==> src/rtl/uart_host.sv <==
// 32-bit word <-> 8N1 serial link, 4 bytes MSB-byte first, BITCYC clocks per bit.
// TX start bit follows accept by one cycle, tx_ready low until word and gap finish; rx_valid one cycle after last stop sample.
module uart_host #(
  parameter int BITCYC   = 1,
  parameter int WORD_GAP = 0
) (
  input  logic        clk,
  input  logic        rst,
  input  logic [31:0] tx_word,
  input  logic        tx_valid,
  output logic        tx_ready,
  output logic        txd,
  input  logic        rxd,
  output logic [31:0] rx_word,
  output logic        rx_valid,
  output logic        rx_frame_err,
  output logic        tx_busy
);

  localparam logic [7:0]  BIT_LAST = 8'(BITCYC - 1);
  localparam logic [7:0]  BIT_MID  = 8'((BITCYC - 1) / 2);
  localparam logic [15:0] GAP_LAST = 16'(WORD_GAP - 1);

  typedef enum logic [2:0] {TX_IDLE, TX_START, TX_DATA, TX_STOP, TX_GAP} tx_state_t;
  typedef enum logic [2:0] {RX_IDLE, RX_START, RX_DATA, RX_STOP, RX_WAITHI} rx_state_t;

  tx_state_t   tx_state, tx_next;
  logic [7:0]  tx_cyc;
  logic [2:0]  tx_bit;
  logic [1:0]  tx_byte;
  logic [15:0] tx_gap;
  logic [31:0] tx_sh;
  logic [7:0]  tx_cur;
  logic        tx_bit_end;

  assign tx_bit_end = (tx_cyc == BIT_LAST);
  assign tx_cur     = tx_sh[31:24];

  always_ff @(posedge clk) begin
    if (rst) tx_state <= TX_IDLE;
    else     tx_state <= tx_next;
  end

  always_comb begin
    tx_next = tx_state;
    case (tx_state)
      TX_IDLE:  if (tx_valid) tx_next = TX_START;
      TX_START: if (tx_bit_end) tx_next = TX_DATA;
      TX_DATA:  if (tx_bit_end && tx_bit == 3'd7) tx_next = TX_STOP;
      TX_STOP: begin
        if (tx_bit_end) begin
          if (tx_byte != 2'd3)    tx_next = TX_START;
          else if (WORD_GAP == 0) tx_next = TX_IDLE;
          else                    tx_next = TX_GAP;
        end
      end
      TX_GAP:   if (tx_gap == GAP_LAST) tx_next = TX_IDLE;
      default:  tx_next = TX_IDLE;
    endcase
  end

  // Outputs are forced to their reset values combinationally so they hold while rst is high.
  always_comb begin
    txd = 1'b1;
    case (tx_state)
      TX_START: txd = 1'b0;
      TX_DATA:  txd = tx_cur[tx_bit];
      default:  txd = 1'b1;
    endcase
    if (rst) txd = 1'b1;
    tx_ready = (tx_state == TX_IDLE) && !rst;
    tx_busy  = (tx_state != TX_IDLE) && !rst;
  end

  always_ff @(posedge clk) begin
    if (rst) begin
      tx_cyc  <= '0;
      tx_bit  <= '0;
      tx_byte <= '0;
      tx_gap  <= '0;
      tx_sh   <= '0;
    end else begin
      if (tx_state == TX_IDLE || tx_state == TX_GAP || tx_bit_end) tx_cyc <= '0;
      else                                                         tx_cyc <= tx_cyc + 8'd1;
      if (tx_state == TX_DATA && tx_bit_end) tx_bit <= tx_bit + 3'd1;
      if (tx_state == TX_STOP && tx_bit_end) begin
        tx_byte <= tx_byte + 2'd1;
        tx_sh   <= {tx_sh[23:0], 8'h00};
      end
      tx_gap <= (tx_state == TX_GAP) ? tx_gap + 16'd1 : 16'd0;
      if (tx_state == TX_IDLE && tx_valid) begin
        tx_sh   <= tx_word;
        tx_byte <= '0;
        tx_bit  <= '0;
      end
    end
  end

  rx_state_t   rx_state, rx_next;
  logic [7:0]  rx_cyc;
  logic [2:0]  rx_bit;
  logic [7:0]  rx_sh;
  logic [1:0]  rx_slot;
  logic [23:0] rx_acc;
  logic [31:0] rx_word_q;
  logic        rx_valid_q, rx_err_q;
  logic        rx_mid, rx_end;

  assign rx_mid = (rx_cyc == BIT_MID);
  assign rx_end = (rx_cyc == BIT_LAST);

  always_ff @(posedge clk) begin
    if (rst) rx_state <= RX_IDLE;
    else     rx_state <= rx_next;
  end

  // The falling edge is cycle 0 of the start bit; with one cycle per bit it is also its sample.
  always_comb begin
    rx_next = rx_state;
    case (rx_state)
      RX_IDLE:   if (!rxd) rx_next = (BITCYC == 1) ? RX_DATA : RX_START;
      RX_START: begin
        if (rx_mid && rxd) rx_next = RX_IDLE;
        else if (rx_end)   rx_next = RX_DATA;
      end
      RX_DATA:   if (rx_end && rx_bit == 3'd7) rx_next = RX_STOP;
      RX_STOP:   if (rx_mid) rx_next = rxd ? RX_IDLE : RX_WAITHI;
      RX_WAITHI: if (rxd) rx_next = RX_IDLE;
      default:   rx_next = RX_IDLE;
    endcase
  end

  always_ff @(posedge clk) begin
    if (rst) begin
      rx_cyc     <= '0;
      rx_bit     <= '0;
      rx_sh      <= '0;
      rx_slot    <= '0;
      rx_acc     <= '0;
      rx_word_q  <= '0;
      rx_valid_q <= 1'b0;
      rx_err_q   <= 1'b0;
    end else begin
      rx_valid_q <= 1'b0;
      rx_err_q   <= 1'b0;
      case (rx_state)
        RX_IDLE: begin
          rx_cyc <= (BITCYC == 1) ? 8'd0 : 8'd1;
          rx_bit <= '0;
        end
        RX_START, RX_DATA, RX_STOP: rx_cyc <= rx_end ? 8'd0 : rx_cyc + 8'd1;
        default: rx_cyc <= '0;
      endcase
      if (rx_state == RX_DATA && rx_mid) rx_sh  <= {rxd, rx_sh[7:1]};
      if (rx_state == RX_DATA && rx_end) rx_bit <= rx_bit + 3'd1;
      if (rx_state == RX_STOP && rx_mid) begin
        if (rxd) begin
          rx_slot <= rx_slot + 2'd1;
          rx_acc  <= {rx_acc[15:0], rx_sh};
          if (rx_slot == 2'd3) begin
            rx_word_q  <= {rx_acc, rx_sh};
            rx_valid_q <= 1'b1;
          end
        end else begin
          rx_slot  <= '0;
          rx_err_q <= 1'b1;
        end
      end
    end
  end

  assign rx_valid     = rx_valid_q && !rst;
  assign rx_frame_err = rx_err_q && !rst;
  assign rx_word      = rst ? 32'h0 : rx_word_q;

endmodule

==> config.mk <==
export PLATFORM = asap7
export DESIGN_NAME = uart_host
export DESIGN_NICKNAME = d
export VERILOG_FILES = /design/src/rtl/uart_host.sv
export SDC_FILE = /design/constraint.sdc
export NUM_CORES = 1
export LEC_CHECK = 0
export BUFFER_PORTS_ARGS = -buffer_cell BUFx2_ASAP7_75t_R
export CELL_PAD_IN_SITES_DETAIL_PLACEMENT = 2
export CELL_PAD_IN_SITES_GLOBAL_PLACEMENT = 2
export CORE_ASPECT_RATIO = 1.5
export CORE_MARGIN = 1
export CORE_UTILIZATION = 28
export CORNER = TC
export DETAILED_ROUTE_END_ITERATION = 8
export GPL_TIMING_DRIVEN = 0
export PLACE_DENSITY_LB_ADDON = 0.1
export SLEW_MARGIN = 20
export SYNTH_ARGS = -nofsm -noshare
export SYNTH_HDL_FRONTEND = slang
export SYNTH_SLANG_ARGS = --single-unit
==> constraint.sdc <==
# times in ps, capacitances in fF
create_clock -name clk -period 600 [get_ports clk]
set_input_delay 60 -clock clk [delete_from_list [all_inputs] [get_ports clk]]
set_output_delay 60 -clock clk [all_outputs]
set_load 3 [all_outputs]
==> results of run 1 <==
## area by class of cell
| class | count | area (sq um) |
|---|---|---|
| sequential | 129 | 37.6 |
| timing repair buffer | 103 | 7.51 |
| tap | 154 | 4.49 |
| multi-input combinational | 393 | 39.2 |
| clock buffer | 24 | 4.94 |
| buffer | 47 | 3.57 |
| fill | 1689 | 191 |
| inverter | 51 | 2.23 |
| clock inverter | 8 | 0.714 |
## state kept, by name (all words and copies together), names as in the netlist
register,cells
rx_acc,24
rx_state,3
tx_bit,3
rx_sh,8
tx_byte,2
tx_sh,32
tx_cyc,8
rx_err_q,1
rx_valid_q,1
tx_state,2
rx_bit,3
rx_word_q,32
rx_cyc,8
rx_slot,2
## synthesized netlist by cell type (3+ instances only)
master    count
NOR2x1       40
AND4x1       37
AOI21x1      13
OA211x2      36
OR4x1         5
OR3x1        17
DFFHQNx1    129
BUFx3        10
AO21x1       62
AND3x1       24
NAND2x1      72
AO32x1       26
AND2x2       16
OAI21x1       7
AO221x1       3
INVx1        51
OR2x2        10
OA21x2        4
XNOR2x2       6
BUFx2        37
XOR2x2        4
## metrics by stage
step	utilization [%]	total power, mW	cell area (sq um)	setup WS (ps)
floorplan	-	0.346	82.6	322
global placement	31.7	0.360	92.2	270
detailed placement	31.7	0.361	92.2	268
CTS	34.5	0.651	100	220
global route	34.5	0.662	100	210
finish	34.5	0.645	100	227
## where the power goes
| part | internal, mW | switching, mW | total, mW |
|---|---|---|---|
| Sequential | 0.274 | 0.00836 | 0.282 |
| Combinational | 0.0340 | 0.0395 | 0.0736 |
| Clock | 0.177 | 0.112 | 0.290 |
| Total | 0.485 | 0.160 | 0.645 |
## worst min path at each step
stage | endpoint | slack [ps]
finish | tx_sh[8]$_SDFFE_PP0P_ | 12
detailed placement | tx_sh[2]$_SDFFE_PP0P_ | 68
CTS | tx_sh[12]$_SDFFE_PP0P_ | 8
global route | tx_sh[11]$_SDFFE_PP0P_ | 5
global placement | tx_cyc[6]$_SDFF_PP0_ | 68
floorplan | tx_cyc[6]$_SDFF_PP0_ | 65
## worst min-delay path: stages
cell,delay [ps]
BUFx2,15
BUFx2,17
AO32x1,18
## cells by family after synthesis
group / Yosys count / synth area share [%]
buffers and inverters: 98 / 7.03
AO/OA/AOI/OAI: 154 / 19.9
XOR/XNOR: 10 / 1.94
flip-flops: 129 / 45.6
AND/OR/NAND/NOR: 229 / 25.6
## layer usage
layer  up-vias  track usage [%]  share of wire (%)  wire [um]
M7           -                0                  0          0
M2        3304             13.7                 39        800
M5           0             1.97                2.2         44
M4          45             2.33                5.0        101
M3         200             15.3                 53       1090
M1        2413                -                  -          -
M6           0                0                  0          0
==> results.py, run 1 <==
metrics = {
    "critical_path": {
        "cp.depth": 6,
        "critPathRequiredTime_ps": 540,
        "crit_path_top_delay_cell": "DFFHQNx1",
        "reg2reg_slack_ps": 294,
        "rr_endpoint": "rx_word_q[30]$_SDFFE_PP0P_",
        "r2r_start": "rx_cyc[0]$_SDFF_PP0_",
        "startpoint": "tx_bit[0]$_SDFFE_PP0P_",
        "cp_cell_sequence": "BUFx2, NAND2x1, OA211x2, OR3x1, AO221x1, BUFx2",
        "cp_num_buf_inv": 2,
        "crit_path_end": "txd",
        "cpMostUsedCell": "BUFx2",
        "path_max_fanout": 10,
        "cp-start-kind": "flip-flop",
        "max_stage_delay_ps": 56,
        "critPathTopFamily": "compound AO/OA/AOI/OAI gates",
        "crit_type": "flip-flop to output pin",
        "critPathArrivalTime_ps": 313,
        "endpoint_kind": "output pin",
        "worstRegToRegCells": 5,
    },
    "synth": {
        "synth_area_leader_cell": "DFFHQNx1",
        "synth_nets": 656,
        "syn-mean-instance-area_sq_um": 0.133,
        "synth_flop_cell": "DFFHQNx1",
        "yosys.cell_types.count": 29,
        "yosys_warnings": 1,
        "synthTopCellsByArea": "DFFHQNx1 (46%), NAND2x1 (7.6%), AO21x1 (6.6%)",
        "synth_area_sq_um": 82.6,
        "synth_cells": 620,
        "synth-seq-cells": 129,
        "synthArstFlopShare_pct": 0,
        "synth_top_area_share_pct": 45.6,
        "ys_seq_area_share_pct": 45.6,
    },
    "route": {
        "drt_pass1_iterations": 4,
        "wl_per_cell_um": 2.24,
        "viasPerCell": 6.56,
        "route.antenna.remaining_nets": 0,
        "drc": 0,
        "drtIter0Drc": 102,
        "totalWireLength_um": 2030,
        "via_count": 5962,
    },
    "worst_hold_path": {
        "min_path_type": "input pin to flip-flop",
        "min_from": "tx_word[8]",
        "min_path_cells": 3,
    },
    "sta": {
        "hold_viol": 0,
        "rsz0062_at_grt": "no",
        "slew_headroom_pct": 67.5,
        "fmax_mhz": 2680,
        "finalSetupTns_ps": 0,
        "skew_ps": 5.57,
        "drv_slew": 0,
        "finalSetupViolations": 0,
        "period_minus_slack_ps": 373,
        "hold_slack_ps": 11.8,
        "worst_pin_slew_ps": 104,
        "fin_crit_sh_pct": 62.2,
    },
    "clocking": {
        "cts_tree": "done",
        "clock-root-buffer": "BUFx4",
        "cts.hold.buffers_added": 32,
        "cts_buffer_depth": 2,
        "cts_setup_buffers": 0,
        "htree_levels": 4,
        "cts_resized": 0,
        "cts_inserted_buffers": 17,
        "clk_latency_ps": 86,
        "clkSinkCount": 129,
        "path_clk_slew_ps": 15,
    },
    "place": {
        "place_hpwl_um": 1540,
        "dp_cells": 845,
        "gp_congestion": 0.540,
        "io_buffers": 71,
    },
    "die": {
        "die-area_sq_um": 369,
        "num_rows": 77,
        "fp.dieH_um": 23.0,
        "fp.dieW_um": 16.0,
        "io_pins": 73,
        "coreArea_sq_um": 291,
        "start_util_pct": 28.4,
    },
    "layout": {
        "layout-drive-gt1-share_pct": 34.6,
        "layout.nets": 778,
        "final_common_cell": "BUFx2",
        "area_growth_pct": 21.4,
        "layoutNonFillerInstCount": 909,
        "n_antenna_cell": 0,
        "layout_common_cells": "BUFx2 (140), DFFHQNx1 (129), NAND2x1 (72)",
    },
    "pwr": {
        "ir_worst_vdd_mv": 2.15,
        "cellPowerDensity_mw_per_mm2": 6440,
        "p_leak_nw": 94.0,
    },
    "global_routing": {
        "track_usage_pct": 6.89,
        "grt_pass1_wl_um": 3180,
        "gr-total-overflow": 0,
        "grt_pass1_vias": 6131,
        "grt_max_degree": 17,
    },
    "outcome": {
        "status": "finished clean",
    },
    "flow_run": {
        "drv_cap": 0,
    },
}
Power figures use the tool's default switching activity.
==> inputs of run 2 (changes only) <==
- ABC_AREA: unset -> 1
- clock period: 600 -> 342 ps (I/O delays scaled with it)
==> results.py, run 2 <==
metrics = {
    "synth": {
        "synthTopCellsByCount": "NOR2x1 (132), DFFHQNx1 (129), INVx1 (88)",
        "yosysMostFrequentCell": "NOR2x1",
        "synth_area_leader_cell": "DFFHQNx1",
        "synth-seq-cells": 129,
        "yosys_warnings": 1,
        "ys_seq_area_share_pct": 38.2,
        "synth_cells": 775,
        "synth_top_area_share_pct": 38.2,
        "syn-mean-instance-area_sq_um": 0.127,
        "synthArstFlopShare_pct": 0,
        "synth_area_sq_um": 98.5,
        "synthTopCellsByArea": "DFFHQNx1 (38%), NOR2x1 (12%), AOI21x1 (8.2%)",
        "synth_flop_cell": "DFFHQNx1",
        "yosys.cell_types.count": 32,
        "synth_nets": 811,
    },
    "sta": {
        "drv_slew": 0,
        "slew_headroom_pct": 75.2,
        "hold_viol": 0,
        "fmax_mhz": 3070,
        "rsz0062_at_grt": "no",
        "finalSetupViolations": 0,
        "hold_slack_ps": 2.83,
        "worst_pin_slew_ps": 79.2,
        "finalSetupTns_ps": 0,
        "period_minus_slack_ps": 326,
        "fin_crit_sh_pct": 95.3,
        "skew_ps": 6.70,
    },
    "route": {
        "drc": 0,
        "wl_per_cell_um": 2.07,
        "route.antenna.remaining_nets": 0,
        "drt_pass1_iterations": 3,
        "viasPerCell": 5.95,
        "drtIter0Drc": 57,
        "totalWireLength_um": 2230,
        "via_count": 6421,
    },
    "clocking": {
        "cts_inserted_buffers": 17,
        "clock-root-buffer": "BUFx8",
        "clkSinkCount": 129,
        "cts_tree": "done",
        "htree_levels": 4,
        "clk_latency_ps": 80,
        "path_clk_slew_ps": 12,
        "cts_buffer_depth": 2,
    },
    "global_routing": {
        "gr-total-overflow": 0,
        "grt_pass1_wl_um": 3580,
        "grt_pass1_vias": 7047,
        "track_usage_pct": 6.62,
        "grt_max_degree": 17,
    },
    "pwr": {
        "cellPowerDensity_mw_per_mm2": 13500,
        "ir_worst_vdd_mv": 4.34,
        "p_leak_nw": 105,
    },
    "layout": {
        "fillers": 1975,
        "layout.nets": 935,
        "layout-drive-gt1-share_pct": 26.6,
        "area_growth_pct": 20.0,
        "final_common_cell": "NOR2x1",
        "layout_common_cells": "NOR2x1 (132), BUFx2 (131), DFFHQNx1 (129)",
        "n_antenna_cell": 0,
        "final_util_pct": 34.1,
        "reg_top3": "rx_word_q x32, tx_sh x32, rx_acc x24",
    },
    "critical_path": {
        "cpMostUsedCell": "BUFx2",
        "max_stage_delay_ps": 47,
        "crit_path_top_delay_cell": "DFFHQNx1",
        "endpoint_kind": "output pin",
        "crit_type": "flip-flop to output pin",
        "cp-start-kind": "flip-flop",
        "critPathRequiredTime_ps": 308,
        "cp_cell_sequence": "BUFx2, NOR2x1, AND2x2, NOR3x1, AO21x1, OAI21x1, BUFx2",
        "path_max_fanout": 7,
        "critPathArrivalTime_ps": 292,
    },
    "die": {
        "coreArea_sq_um": 347,
        "io_pins": 73,
        "num_rows": 84,
        "die-area_sq_um": 432,
        "start_util_pct": 28.4,
        "fp.dieW_um": 17.3,
        "fp.dieH_um": 25.0,
    },
    "place": {
        "io_buffers": 71,
        "gp_congestion": 0.539,
        "place_hpwl_um": 1750,
    },
    "worst_hold_path": {
        "min_path_type": "input pin to flip-flop",
    },
    "flow_run": {
        "drv_cap": 0,
    },
    "outcome": {
        "status": "finished clean",
    },
}
run 2: metrics by stage:
stage	setup slack [ps]	std cells	area (sq um)	total power [mW]
after floorplan	82.5	775	98.5	0.919
after global placement	57.6	1014	109	0.978
after detailed placement	56.1	1014	109	0.984
after CTS	7.80	1079	118	1.62
after global routing	1.92	1079	118	1.65
final	16.0	1079	118	1.60
run 2: cell families (layout without fill, tap and decap cells):
family	after synthesis	after routing	synth area share, %
AOI/OAI and AO/OA	210	210	23.4
xor gates and xnor gates	1	1	0.163
buffers and inverters	138	274	8.37
DFF	129	129	38.2
and+or+nand+nor	297	297	29.8
run 2: power by group:
group,internal (mW),switching [mW],total (mW),leakage [nW]
combinational,0.162,0.247,0.409,65.3
clock,0.419,0.204,0.624,10.8
sequential,0.532,0.0309,0.563,28.5
total,1.11,0.483,1.60,105
run 2: worst max-delay path, delay by kind of cell, from the launching register on:
| kind | cells | cell delay (ps) |
|---|---|---|
| AO/OA/AOI/OAI | 2 | 40 |
| buffers and inverters | 2 | 58 |
| AND/OR/NAND/NOR | 3 | 66 |
| flip-flops | 1 | 47 |
run 2: routing by layer:
| layer | routed length [um] | global-route usage [%] | vias up | share of wire, % |
|---|---|---|---|---|
| M7 | 0 | 0 | - | 0 |
| M6 | 0 | 0 | 0 | 0 |
| M5 | 56 | 2.04 | 0 | 2.5 |
| M4 | 80 | 1.99 | 48 | 3.6 |
| M3 | 1280 | 15.7 | 128 | 57 |
| M2 | 815 | 11.9 | 3509 | 36 |
| M1 | - | - | 2736 | - |
run 2: path summary, 6_finish.rpt:
| kind | start | endpoint | slack (ps) | depth (start not counted) |
|---|---|---|---|---|
| setup / recovery | tx_bit[0]$_SDFFE_PP0P_ | txd | 16 | 7 |
| hold / removal | rst | tx_byte[1]$_SDFFE_PP0P_ | 3 | 4 |
| setup reg to reg | rx_cyc[5]$_SDFF_PP0_ | rx_word_q[30]$_SDFFE_PP0P_ | 56 | 8 |
| hold reg to reg | rx_sh[0]$_SDFFE_PP0P_ | rx_word_q[0]$_SDFFE_PP0P_ | 54 | 1 |
run 2: layout make-up:
type	instances	area [sq um]	area share [%]
Multi-Input combinational cell	508	52.6	44.5
Sequential cell	129	37.6	31.8
Inverter	95	4.32	3.65
Timing Repair Buffer	105	7.65	6.48
Buffer	43	3.94	3.33
Tap cell	168	4.90	4.15
Clock buffer	30	7.04	5.96
Clock inverter	1	0.0729	0.0617
run 2: repair_timing:
item                       4_1_cts  5_1_grt
hold endpoints to repair        21        0
setup buffers                    0        0
hold buffers                    34        0
setup endpoints to repair        0        1
gates resized for setup          0        1
